[src/rtl/POLI_types_pkg.sv]
// Shared POLI bus types: word size, CRC peripheral register addresses, status/control
// bit positions and the CRC engine state encoding.
package POLI_types_pkg;

    localparam int unsigned WORD_SIZE = 32;

    localparam logic [WORD_SIZE-1:0] CRC_CONFIG_ADDR  = 32'h0000_0000;
    localparam logic [WORD_SIZE-1:0] CRC_INPUT_ADDR   = 32'h0000_0004;
    localparam logic [WORD_SIZE-1:0] CRC_CONTROL_ADDR = 32'h0000_0008;
    localparam logic [WORD_SIZE-1:0] CRC_STATUS_ADDR  = 32'h0000_000C;
    localparam logic [WORD_SIZE-1:0] CRC_OUTPUT_ADDR  = 32'h0000_0010;

    localparam int unsigned CRC_STATUS_DONE_BIT = 0;
    localparam int unsigned CRC_STATUS_BUSY_BIT = 1;
    localparam int unsigned CRC_CTRL_START_BIT  = 0;

    typedef enum logic [0:0] {
        CRC_IDLE  = 1'b0,
        CRC_SHIFT = 1'b1
    } crc_state_t;

endpackage

[src/rtl/crc32_serial_engine.sv]
// Bit-serial, MSB-first 32-bit CRC: one data bit per cycle, no reflection, no final XOR.
module crc32_serial_engine
    import POLI_types_pkg::*;
(
    input  logic        CLK,
    input  logic        nRST,
    input  logic        start,
    input  logic [31:0] poly,
    input  logic [31:0] data,
    input  logic [31:0] seed,
    output logic [31:0] crc,
    output logic        busy,
    output logic        done
);

    crc_state_t  state_q, state_d;
    logic [31:0] crc_q, crc_d;
    logic [4:0]  bitcnt_q, bitcnt_d;
    logic        done_q, done_d;
    logic        fb;

    always_ff @(posedge CLK or negedge nRST) begin
        if (!nRST) begin
            state_q  <= CRC_IDLE;
            crc_q    <= '0;
            bitcnt_q <= '0;
            done_q   <= 1'b0;
        end else begin
            state_q  <= state_d;
            crc_q    <= crc_d;
            bitcnt_q <= bitcnt_d;
            done_q   <= done_d;
        end
    end

    // A start seen while shifting is ignored, so the bit counter is never restarted mid-run.
    always_comb begin
        state_d  = state_q;
        crc_d    = crc_q;
        bitcnt_d = bitcnt_q;
        done_d   = done_q;
        fb       = 1'b0;
        case (state_q)
            CRC_IDLE: begin
                if (start) begin
                    state_d  = CRC_SHIFT;
                    crc_d    = seed;
                    bitcnt_d = 5'd31;
                    done_d   = 1'b0;
                end
            end
            CRC_SHIFT: begin
                fb       = crc_q[31] ^ data[bitcnt_q];
                crc_d    = {crc_q[30:0], 1'b0} ^ (fb ? poly : 32'h0);
                bitcnt_d = bitcnt_q - 5'd1;
                if (bitcnt_q == 5'd0) begin
                    state_d = CRC_IDLE;
                    done_d  = 1'b1;
                end
            end
            default: state_d = CRC_IDLE;
        endcase
    end

    assign crc  = crc_q;
    assign busy = (state_q == CRC_SHIFT);
    assign done = done_q;

endmodule

[src/rtl/apb_crc_responder.sv]
// APB-style completer for the POLI CRC peripheral: registered PREADY handshake with
// programmable wait states, register file and address decode around the serial CRC engine.
module apb_crc_responder
    import POLI_types_pkg::*;
#(
    parameter logic [31:0] SEED        = 32'h0000_0000,
    parameter int unsigned WAIT_STATES = 1
)
(
    input  logic                 CLK,
    input  logic                 nRST,
    input  logic                 PSEL,
    input  logic                 PENABLE,
    input  logic                 PWRITE,
    input  logic [WORD_SIZE-1:0] PADDR,
    input  logic [WORD_SIZE-1:0] PWDATA,
    output logic [WORD_SIZE-1:0] PRDATA,
    output logic                 PREADY
);

    logic [31:0]          poly_q;
    logic [31:0]          data_q;
    logic [3:0]           wait_cnt;
    logic                 pready_q;
    logic [WORD_SIZE-1:0] prdata_q;
    logic [WORD_SIZE-1:0] rd_value;
    logic [31:0]          crc;
    logic                 busy;
    logic                 done;
    logic                 write_commit;
    logic                 start;
    logic                 unused_penable;

    // The initiator may loop PREADY back onto PENABLE, so PENABLE plays no part in the handshake.
    assign unused_penable = PENABLE;

    assign write_commit = PSEL && pready_q && PWRITE && !busy;
    assign start        = write_commit && (PADDR == CRC_CONTROL_ADDR) && PWDATA[CRC_CTRL_START_BIT];

    always_comb begin
        rd_value = '0;
        case (PADDR)
            CRC_CONFIG_ADDR:  rd_value = poly_q;
            CRC_INPUT_ADDR:   rd_value = data_q;
            CRC_CONTROL_ADDR: rd_value[CRC_CTRL_START_BIT] = busy;
            CRC_STATUS_ADDR: begin
                rd_value[CRC_STATUS_BUSY_BIT] = busy;
                rd_value[CRC_STATUS_DONE_BIT] = done;
            end
            CRC_OUTPUT_ADDR:  rd_value = crc;
            default:          rd_value = '0;
        endcase
    end

    // Read data is captured on the same edge that raises PREADY and cleared with it.
    always_ff @(posedge CLK or negedge nRST) begin
        if (!nRST) begin
            pready_q <= 1'b0;
            prdata_q <= '0;
            wait_cnt <= '0;
        end else if (pready_q) begin
            pready_q <= 1'b0;
            prdata_q <= '0;
            wait_cnt <= '0;
        end else if (PSEL) begin
            if (wait_cnt == 4'(WAIT_STATES - 1)) begin
                pready_q <= 1'b1;
                prdata_q <= rd_value;
                wait_cnt <= '0;
            end else begin
                wait_cnt <= wait_cnt + 4'd1;
            end
        end else begin
            wait_cnt <= '0;
        end
    end

    always_ff @(posedge CLK or negedge nRST) begin
        if (!nRST) begin
            poly_q <= '0;
            data_q <= '0;
        end else if (write_commit) begin
            if (PADDR == CRC_CONFIG_ADDR) poly_q <= PWDATA;
            if (PADDR == CRC_INPUT_ADDR)  data_q <= PWDATA;
        end
    end

    crc32_serial_engine u_engine (
        .CLK   (CLK),
        .nRST  (nRST),
        .start (start),
        .poly  (poly_q),
        .data  (data_q),
        .seed  (SEED),
        .crc   (crc),
        .busy  (busy),
        .done  (done)
    );

    assign PREADY = pready_q;
    assign PRDATA = prdata_q;

endmodule

[config.mk]
export PLATFORM = asap7
export DESIGN_NAME = apb_crc_responder
export DESIGN_NICKNAME = d
export VERILOG_FILES = /design/src/rtl/POLI_types_pkg.sv /design/src/rtl/crc32_serial_engine.sv /design/src/rtl/apb_crc_responder.sv
export SDC_FILE = /design/constraint.sdc
export NUM_CORES = 1
export LEC_CHECK = 0
export ABC_AREA = 1
export BUFFER_PORTS_ARGS = -buffer_cell BUFx2_ASAP7_75t_R
export CAP_MARGIN = 10
export CORE_MARGIN = 2
export CORE_UTILIZATION = 45
export CORNER = WC
export CTS_CLUSTER_SIZE = 20
export DETAILED_ROUTE_END_ITERATION = 10
export PLACE_DENSITY_LB_ADDON = 0.2
export SLEW_MARGIN = 20
export SYNTH_ARGS = -nofsm -noshare
export SYNTH_HDL_FRONTEND = slang
export SYNTH_SLANG_ARGS = --single-unit
[constraint.sdc]
# times in ps, capacitances in fF
create_clock -name CLK -period 965 [get_ports CLK]
set_input_delay 193 -clock CLK [delete_from_list [all_inputs] [get_ports CLK]]
set_output_delay 193 -clock CLK [all_outputs]
set_load 10 [all_outputs]
==> results.json, run 1 <==
{
  "final_nets": 1200,
  "worstSetupPathType": "flip-flop to flip-flop",
  "synth_cell_type_count": 31,
  "post-cts-setup-buffers": 0,
  "cts_buffers": 17,
  "powerDensity_nw_per_um2": 1630,
  "finalSetupTns_ps": 0,
  "syn_inst": 906,
  "worst_pin_slew_ps": 248,
  "r2r_cells": 13,
  "antenna_cells": 0,
  "design.core.area_um2": 273,
  "yosys_warnings": 1,
  "ios": 102,
  "critPathCaptureType": "flip-flop",
  "root_buffer": "BUFx4",
  "ys_seq_area_share_pct": 42.6,
  "maxSlewHeadroom_pct": 22.4,
  "final_cell_mix": "OAI21x1 (157), DFFASRHQNx1 (140), TIEHIx1 (140)",
  "clk_path_buf_depth": 2,
  "route.detailed.drc": 0,
  "cts_hold_buf": 0,
  "cts_resized": 0,
  "rrSetupSlack_ps": 222,
  "num_vias": 8731,
  "rsz0062_at_grt": "false",
  "required_ps": 1056,
  "die_area_um2": 426,
  "rr_startpoint": "u_engine.bitcnt_q[0]",
  "synth-seq-cells": 140,
  "clk_latency_ps": 128,
  "startpoint_type": "flip-flop",
  "cts_tree": "built",
  "path_clk_slew_ps": 25,
  "dr.pass1.iters": 4,
  "fin_area_um2": 144,
  "worst_ep_arrival_time_ps": 834,
  "fp.dieW_um": 20.6,
  "finalCritPeriodShare_pct": 77.0,
  "place_area_um2": 139,
  "area_growth_pct": 15.3,
  "hold_violations": 0,
  "synth_area_per_cell_um2": 0.138,
  "syn_area_um2": 125,
  "place_congestion": 0.549,
  "htree_levels": 4,
  "die_h_um": 20.6,
  "rows": 61,
  "leakagePower_nw": 1690,
  "r2r_end": "u_engine.crc[11]",
  "path_max_fanout": 19,
  "final-setup-viol-count": 0,
  "via_per_inst": 6.90,
  "io_buffers": 100,
  "cts.sinks": 140,
  "grt_pass1_vias": 7923,
  "grt_util_all_layers_pct": 7.92,
  "ant_nets": 0,
  "clock.fmax_mhz": 1350,
  "grt_pass1_wl_mm": 4.32,
  "mostFrequentLayoutCell": "OAI21x1",
  "grt.overflow.total": 0,
  "drt-total-wl_mm": 2.75,
  "wl_per_cell_um": 2.18,
  "skew_ps": 9.41,
  "irDropWorstVdd_mv": 0.874,
  "worstHoldPathType": "primary input to async pin",
  "drv_cap": 0,
  "start_util_pct": 45.6,
  "drt_iter0_markers": 176,
  "status": "completed",
  "dp_hpwl_mm": 1.91,
  "finalMaxSlewViolations": 0,
  "fin_crit_ps": 743,
  "drive_gt1_share_pct": 19.2,
  "grt_max_degree": 73
}
==> routing by layer <==
metal,vias to the layer above,share of wire [%],wire (µm),track usage [%]
M3,483,47,1300,15.1
M7,-,0,0,0
M2,4884,39,1080,18.7
M4,83,9.4,258,2.72
M5,0,3.9,107,2.46
M6,0,0,0,0
M1,3281,-,-,-
==> metrics by stage <==
| stage | instances | hold WS (ps) | setup slack [ps] | utilization, % | total power [mW] |
|---|---|---|---|---|---|
| 2_1_floorplan | 1045 | 79.1 | 350 | - | 0.101 |
| 3_3_place_gp | 1232 | 81.7 | 223 | 50.8 | 0.109 |
| 3_5_place_dp | 1234 | 82.3 | 223 | 50.8 | 0.109 |
| 4_1_cts | 1266 | 82.2 | 231 | 52.6 | 0.235 |
| 5_1_grt | 1266 | 77.0 | 193 | 52.6 | 0.241 |
| 6_report | 1266 | 76.7 | 222 | 52.6 | 0.234 |
==> worst max-delay path by stage <==
stage / startpoint / to / depth (start not counted)
finish: u_engine.bitcnt_q[0] / u_engine.crc[11] / 13
global route: u_engine.bitcnt_q[0] / u_engine.crc[11] / 13
floorplan: PADDR[27] / PRDATA[10] / 10
CTS: u_engine.bitcnt_q[0] / u_engine.crc[11] / 13
detailed placement: PADDR[27] / PRDATA[20] / 11
global placement: PADDR[27] / PRDATA[20] / 11
==> critical path, stage by stage, from the launching register on <==
cell	delay, ps
DFFASRHQNx1	161
BUFx6f	77
INVx11	32
NAND2x1	25
NAND2x1	26
AOI21x1	23
OAI21x1	35
NAND2x1	32
NOR2x1	25
OAI21x1	85
BUFx3	81
AOI21x1	30
AND2x4	37
OAI21x1	17
==> sequential cells by signal (all words and copies together) (netlist names) <==
signal and count:
PRDATA 32, PREADY 1, data_q 32, poly_q 32, u_engine.bitcnt_q 5, u_engine.busy 1
u_engine.crc 32, u_engine.done 1, wait_cnt 4
==> cell usage after synthesis (all sizes together) <==
library cell | instances | share of area (%)
NOR3 | 1 | 0.13
AOI21 | 49 | 4.6
DFFASRHQN | 140 | 43
XOR2 | 1 | 0.13
NAND2 | 90 | 6.3
OAI22 | 24 | 2.8
AND3 | 35 | 2.5
AO22 | 7 | 0.74
INV | 116 | 4.2
OR3 | 6 | 0.42
OAI21 | 157 | 15
AOI211 | 1 | 0.14
NAND3 | 5 | 0.64
AO21 | 55 | 3.9
OR4 | 6 | 0.49
AOI22 | 1 | 0.12
AND2 | 40 | 3.2
BUF | 52 | 3.8
OR2 | 1 | 0.070
OA21 | 19 | 1.6
AND4 | 3 | 0.25
NOR2 | 96 | 6.7
TIEHI | 1 | 0.035
==> power breakdown <==
group	switching (mW)	internal (mW)	leakage, nW
Clock	0.0579	0.0692	95.7
Sequential	0.0000367	0.0921	333
Combinational	0.00958	0.00361	1260
==> logic make-up after synthesis <==
kind of cell    Yosys count  synth area share, %
simple gates            283                 20.7
xor+xnor                  1                0.129
flops                   140                 42.6
compound gates          313                 28.5
buf+inv                 168                 7.99
other cells               1               0.0351
==> area by class of cell <==
class | count | area [µm²]
clock buffers | 20 | 3.82
fillers | 1571 | 129
inverters | 116 | 5.32
repair buffers | 119 | 9.20
clock inverters | 12 | 1.08
flip-flops and latches | 140 | 53.1
well taps | 122 | 3.56
multi-input cells | 597 | 61.5
tie cells | 140 | 6.12
Note: power is estimated with default switching activity, not from simulation.
==> inputs of run 2 (changes only) <==
ABC_AREA = 0   (was 1)
clock period = 660 ps   (was 965 ps; I/O delays follow)
==> results.json, run 2 <==
{
  "status": "completed",
  "grt_max_degree": 90,
  "finalMaxSlewViolations": 0,
  "grt_util_all_layers_pct": 7.94,
  "critical_path.max_stage_delay_ps": 88,
  "worst_pin_slew_ps": 235,
  "fp.dieW_um": 19.7,
  "p_int_uw": 252,
  "ant_nets": 0,
  "cts_buffers": 17,
  "via_per_inst": 7.26,
  "combinationalPowerShare_pct": 6.1,
  "antenna_cells": 0,
  "switchingPower_uw": 97.1,
  "p_clk_share_pct": 53.7,
  "startpoint_type": "flip-flop",
  "final-setup-viol-count": 0,
  "dr.pass1.iters": 4,
  "worstSetupPathType": "flip-flop to flip-flop",
  "start_util_pct": 46.1,
  "fin_util_pct": 55.2,
  "io_buffers": 100,
  "yosysMostFrequentCell": "DFFASRHQNx1",
  "ios": 102,
  "rows": 57,
  "irDropWorstVdd_mv": 1.26,
  "final_nets": 1028,
  "swShare_pct": 27.7,
  "cts_tree": "built",
  "clk_latency_ps": 126,
  "worstHoldPathType": "primary input to async pin",
  "rsz0062_at_grt": "false",
  "synthArstFlopShare_pct": 100,
  "fin_crit_ps": 606,
  "synthTopCellsByCount": "DFFASRHQNx1 (140), AO21x1 (84), OR3x1 (67)",
  "synth_area_leader_cell": "DFFASRHQNx1",
  "place_area_um2": 126,
  "grt_pass1_wl_mm": 3.95,
  "skew_ps": 10.0,
  "finalCritPeriodShare_pct": 91.9,
  "final_cell_mix": "DFFASRHQNx1 (140), TIEHIx1 (140), BUFx2 (119)",
  "fillCellCount": 1320,
  "synth_area_per_cell_um2": 0.155,
  "crit_path_cell_trace": "BUFx2 -> NAND2x1 -> OA211x2 -> OA33x2 -> AND3x1 -> NOR3x1 -> BUFx3 -> OR3x1 -> XNOR2x2 -> OAI22x1",
  "pre_cts_slack_ps": -7.42,
  "syn_inst": 713,
  "area_growth_pct": 19.8,
  "syn_area_um2": 111,
  "synth-seq-cells": 140,
  "leakagePower_nw": 1520,
  "ys_seq_area_share_pct": 47.9,
  "cts.sinks": 140,
  "worst_ep_arrival_time_ps": 687,
  "seqPwrFrac_pct": 40.1,
  "place_congestion": 0.566,
  "grt_pass1_vias": 7020,
  "htree_levels": 4,
  "clock.fmax_mhz": 1650,
  "hold_violations": 0,
  "maxSlewHeadroom_pct": 26.5,
  "grt.overflow.total": 0,
  "fin_ws_ps": 53.7,
  "drt_iter0_markers": 249,
  "die_area_um2": 387,
  "path_max_fanout": 23,
  "synth_top_area_share_pct": 47.9,
  "wl_per_cell_um": 2.36,
  "drv_cap": 0,
  "dp_hpwl_mm": 1.88,
  "required_ps": 741,
  "route.detailed.drc": 0,
  "dp_cells": 1051,
  "drive_gt1_share_pct": 31.0,
  "num_vias": 7876,
  "drt-total-wl_mm": 2.56,
  "stdcell_count": 1085,
  "clk_path_buf_depth": 2,
  "synth_cell_type_count": 37,
  "yosys_warnings": 1,
  "critPathCaptureType": "flip-flop",
  "path_clk_slew_ps": 24,
  "synthFlopType": "DFFASRHQNx1",
  "fin_area_um2": 133,
  "root_buffer": "BUFx4",
  "design.core.area_um2": 240,
  "finalSetupTns_ps": 0,
  "powerDensity_nw_per_um2": 2640,
  "netlist_top_cells_area": "DFFASRHQNx1 (48%), OAI22x1 (8.2%), AO21x1 (6.6%)",
  "die_h_um": 19.7,
  "slowest_stage": "DFFASRHQNx1"
}
==> run 2: worst paths after layout <==
check                                     start          endpoint  slack, ps  depth (start not counted)
max                        u_engine.bitcnt_q[0]   u_engine.crc[9]         54                         10
min                                        nRST        PRDATA[19]         23                          2
max reg2reg                u_engine.bitcnt_q[0]   u_engine.crc[9]         54                         10
min reg2reg                           PRDATA[8]         PRDATA[8]         82                          1
max in group asynchronous                  nRST  u_engine.crc[16]        460                          4
min in group CLK                     PWDATA[22]        poly_q[22]         36                          2
==> run 2: area by class of cell <==
cell class	count	area [µm²]	share of cell area, %
Tie cell	140	6.12	4.62
Inverter	64	2.80	2.11
Clock buffer	20	3.98	3.00
Sequential cell	140	53.1	40.0
Multi-Input combinational cell	452	49.8	37.5
Tap cell	114	3.32	2.51
Timing Repair Buffer	144	12.1	9.14
Clock inverter	11	1.40	1.06
==> run 2: cells by family after synthesis <==
| family | after synthesis | synth area share, % |
|---|---|---|
| compound gates | 229 | 24.5 |
| xor+xnor | 33 | 4.78 |
| buf+inv | 120 | 7.07 |
| flops | 140 | 47.9 |
| other cells | 1 | 0.0395 |
| simple gates | 190 | 15.7 |
==> run 2: power groups by stage <==
stage / logic [mW] / registers [mW] / clock network (mW)
detailed placement: 0.0201 / 0.144 / 0
floorplan: 0.00920 / 0.144 / 0
global route: 0.0231 / 0.140 / 0.197
global placement: 0.0201 / 0.144 / 0
finish: 0.0215 / 0.141 / 0.188
CTS: 0.0202 / 0.141 / 0.189
==> run 2: timing repair <==
item,in CTS,in global routing
endpoints found under the hold margin,0,10
gates resized for setup,0,0
hold buffers,0,1
setup buffers,0,0
==> run 2: worst max-delay path: cells and delay by family (launching register included) <==
family / cells / cell delay [ps]
AO/OA/AOI/OAI: 3 / 144
buffers and inverters: 2 / 146
XOR/XNOR: 1 / 55
AND/OR/NAND/NOR: 4 / 127
flip-flops: 1 / 88
==> run 2: stage by stage <==
step | hold slack [ps] | total power, mW
2_1_floorplan | 79.0 | 0.153
3_3_place_gp | 82.8 | 0.164
3_5_place_dp | 83.2 | 0.164
4_1_cts | 35.2 | 0.350
5_1_grt | 17.7 | 0.360
6_report | 23.5 | 0.350
==> run 2: per-layer routing <==
| metal | track usage [%] | vias up | share of wire, % | routed length, µm |
|---|---|---|---|---|
| M7 | 0 | - | 0 | 0 |
| M6 | 0 | 0 | 0 | 0 |
| M5 | 2.46 | 0 | 3.9 | 101 |
| M4 | 2.18 | 68 | 9.9 | 253 |
| M3 | 15.0 | 488 | 47 | 1190 |
| M2 | 19.4 | 4474 | 40 | 1010 |
| M1 | - | 2846 | - | - |
==> inputs of run 3 (changes only) <==
SYNTH_HIERARCHICAL = 1   (was unset)
SYNTH_MINIMUM_KEEP_SIZE = 0   (was unset)
==> results.json, run 3 <==
{
  "status": "completed",
  "worstHoldPathType": "primary input to async pin",
  "dp_hpwl_mm": 2.04,
  "worst_pin_slew_ps": 225,
  "ys_seq_area_share_pct": 41.5,
  "finalPower_uw": 355,
  "final_nets": 1287,
  "irDropWorstVdd_mv": 1.24,
  "fin_util_pct": 53.6,
  "critical_path.most_common_cell": "AND3x2",
  "synth-xor-area-share_pct": 0.753,
  "grt.overflow.total": 0,
  "cts_tree": "built",
  "hold_violations": 0,
  "yosys_warnings": 33,
  "clock.fmax_mhz": 1710,
  "root_buffer": "BUFx4",
  "netlist_top_cells_area": "DFFASRHQNx1 (42%), AO21x1 (8.0%), INVx1 (6.3%)",
  "worst_ep_arrival_time_ps": 699,
  "fp.dieW_um": 20.9,
  "place_area_um2": 142,
  "die_area_um2": 435,
  "place_congestion": 0.554,
  "ant_nets": 0,
  "cts.sinks": 140,
  "via_per_inst": 7.22,
  "crit_path_cell_trace": "BUFx2 -> AND2x2 -> AO21x1 -> OA221x2 -> AO221x1 -> AND3x2 -> BUFx3 -> OR5x1 -> AND3x2",
  "htree_levels": 4,
  "design.core.area_um2": 277,
  "drv_cap": 0,
  "powerDensity_nw_per_um2": 2390,
  "rrSetupSlack_ps": 74,
  "synth_top_area_share_pct": 41.5,
  "drive_gt1_share_pct": 26.3,
  "startpoint_type": "flip-flop",
  "maxSlewHeadroom_pct": 29.7,
  "rr_startpoint": "u_engine/bitcnt_q[0]",
  "grt_pass1_vias": 8697,
  "cts_buffers": 17,
  "synth_compound_area_share_pct": 25.8,
  "fin_crit_ps": 586,
  "path_clk_slew_ps": 25,
  "grt_max_degree": 74,
  "route.detailed.drc": 0,
  "synth_cell_type_count": 36,
  "final_cell_mix": "INVx1 (182), DFFASRHQNx1 (140), TIEHIx1 (140)",
  "die_h_um": 20.9,
  "start_util_pct": 46.2,
  "drt_iter0_markers": 213,
  "leakagePower_nw": 1790,
  "syn_area_um2": 128,
  "synth_comb_area_leader": "compound AO/OA/AOI/OAI gates",
  "finalSetupTns_ps": 0,
  "synth-seq-cells": 140,
  "num_vias": 9770,
  "rows": 61,
  "final-setup-viol-count": 0,
  "synthArstFlopShare_pct": 100,
  "synth_area_per_cell_um2": 0.132,
  "synthAdderAreaFrac_pct": 0,
  "critPathCaptureType": "flip-flop",
  "worstSetupPathType": "flip-flop to flip-flop",
  "path_max_fanout": 16,
  "grt_util_all_layers_pct": 8.23,
  "finalCritPeriodShare_pct": 88.8,
  "fin_ws_ps": 74.2,
  "dr.pass1.iters": 4,
  "fin_area_um2": 148,
  "finalMaxSlewViolations": 0,
  "synth_area_leader_cell": "DFFASRHQNx1",
  "synthFlopType": "DFFASRHQNx1",
  "r2r_cells": 9,
  "skew_ps": 9.84,
  "pre_cts_slack_ps": 29.4,
  "worstSetupStartpoint": "u_engine/bitcnt_q[0]",
  "critical_path.max_stage_delay_ps": 92,
  "cts_resized": 0,
  "yosysMostFrequentCell": "INVx1",
  "post-cts-setup-buffers": 0,
  "io_buffers": 100,
  "r2r_end": "u_engine/crc[14]",
  "slowest_stage": "DFFASRHQNx1",
  "antenna_cells": 0,
  "critPathTopFamily": "simple AND/OR/NAND/NOR gates",
  "synth_simple_gate_area_share_pct": 20.4,
  "required_ps": 774,
  "ios": 102,
  "clk_latency_ps": 126,
  "wl_per_cell_um": 2.20,
  "syn_inst": 969,
  "grt_pass1_wl_mm": 4.62,
  "area_growth_pct": 16.1,
  "synthTopCellsByCount": "INVx1 (183), DFFASRHQNx1 (140), AO21x1 (117)",
  "clk_path_buf_depth": 2,
  "cp_num_buf_inv": 2,
  "mostFrequentLayoutCell": "INVx1",
  "rsz0062_at_grt": "false",
  "drt-total-wl_mm": 2.98
}
[run 3: cell types whose count changed in the layout (fill, tap and decap cells not counted), sizes merged, moves of 27 or more]
cell	previous run	this run
NAND2	20	76
TIELO	0	32
INV	73	194
AND3	6	38
AO22	0	30
OR5	3	35
OAI22	62	30
AO21	84	137
XNOR2	31	4
OR3	70	15
[run 3: logic make-up (layout without fill, tap and decap cells)]
group	after synthesis	count (layout)
XOR/XNOR	6	6
other	3	172
AND/OR/NAND/NOR	272	272
buffers and inverters	253	346
AO/OA/AOI/OAI	295	295
flip-flops	140	140
[run 3: cell type report]
class / instances / area (µm²)
flip-flops and latches: 140 / 53.1
fillers: 1561 / 128
tie cells: 172 / 7.52
multi-input cells: 573 / 60.0
well taps: 122 / 3.56
repair buffers: 129 / 10.6
clock buffers: 22 / 4.26
inverters: 185 / 8.16
clock inverters: 10 / 1.14
[run 3: repair_timing]
| item | in CTS | in global routing |
|---|---|---|
| hold endpoints to repair | 0 | 2 |
| hold buffers | 0 | 1 |
| setup endpoints to repair | 0 | 0 |
[run 3: worst max-delay path by stage]
| stage | end | slack (ps) | cells after the start |
|---|---|---|---|
| after floorplan | u_engine/crc[13] | 45 | 11 |
| final | u_engine/crc[14] | 74 | 9 |
| after detailed placement | u_engine/crc[11] | 29 | 10 |
| after global placement | u_engine/crc[11] | 34 | 10 |
| after CTS | u_engine/crc[14] | 83 | 9 |
| after global routing | u_engine/crc[14] | 61 | 9 |
[run 3: layer usage]
layer | vias up | share of wire, % | routed length [µm] | GRT usage (%)
M2 | 5486 | 38 | 1150 | 19.0
M1 | 3617 | - | - | -
M7 | - | 0 | 0 | 0
M6 | 0 | 0 | 0 | 0
M4 | 75 | 10 | 298 | 2.69
M3 | 590 | 48 | 1440 | 16.3
M5 | 2 | 3.2 | 95 | 2.17
[run 3: where the power goes]
part           switching [mW]  internal, mW
registers            0.000237         0.135
clock network          0.0852         0.111
logic                  0.0150       0.00651
[run 3: through the flow]
stage / hold WS, ps / instances
2_1_floorplan: 94.7 / 1138
3_3_place_gp: 98.0 / 1318
3_5_place_dp: 101 / 1318
4_1_cts: 19.9 / 1350
5_1_grt: 5.44 / 1353
6_report: 12.5 / 1353
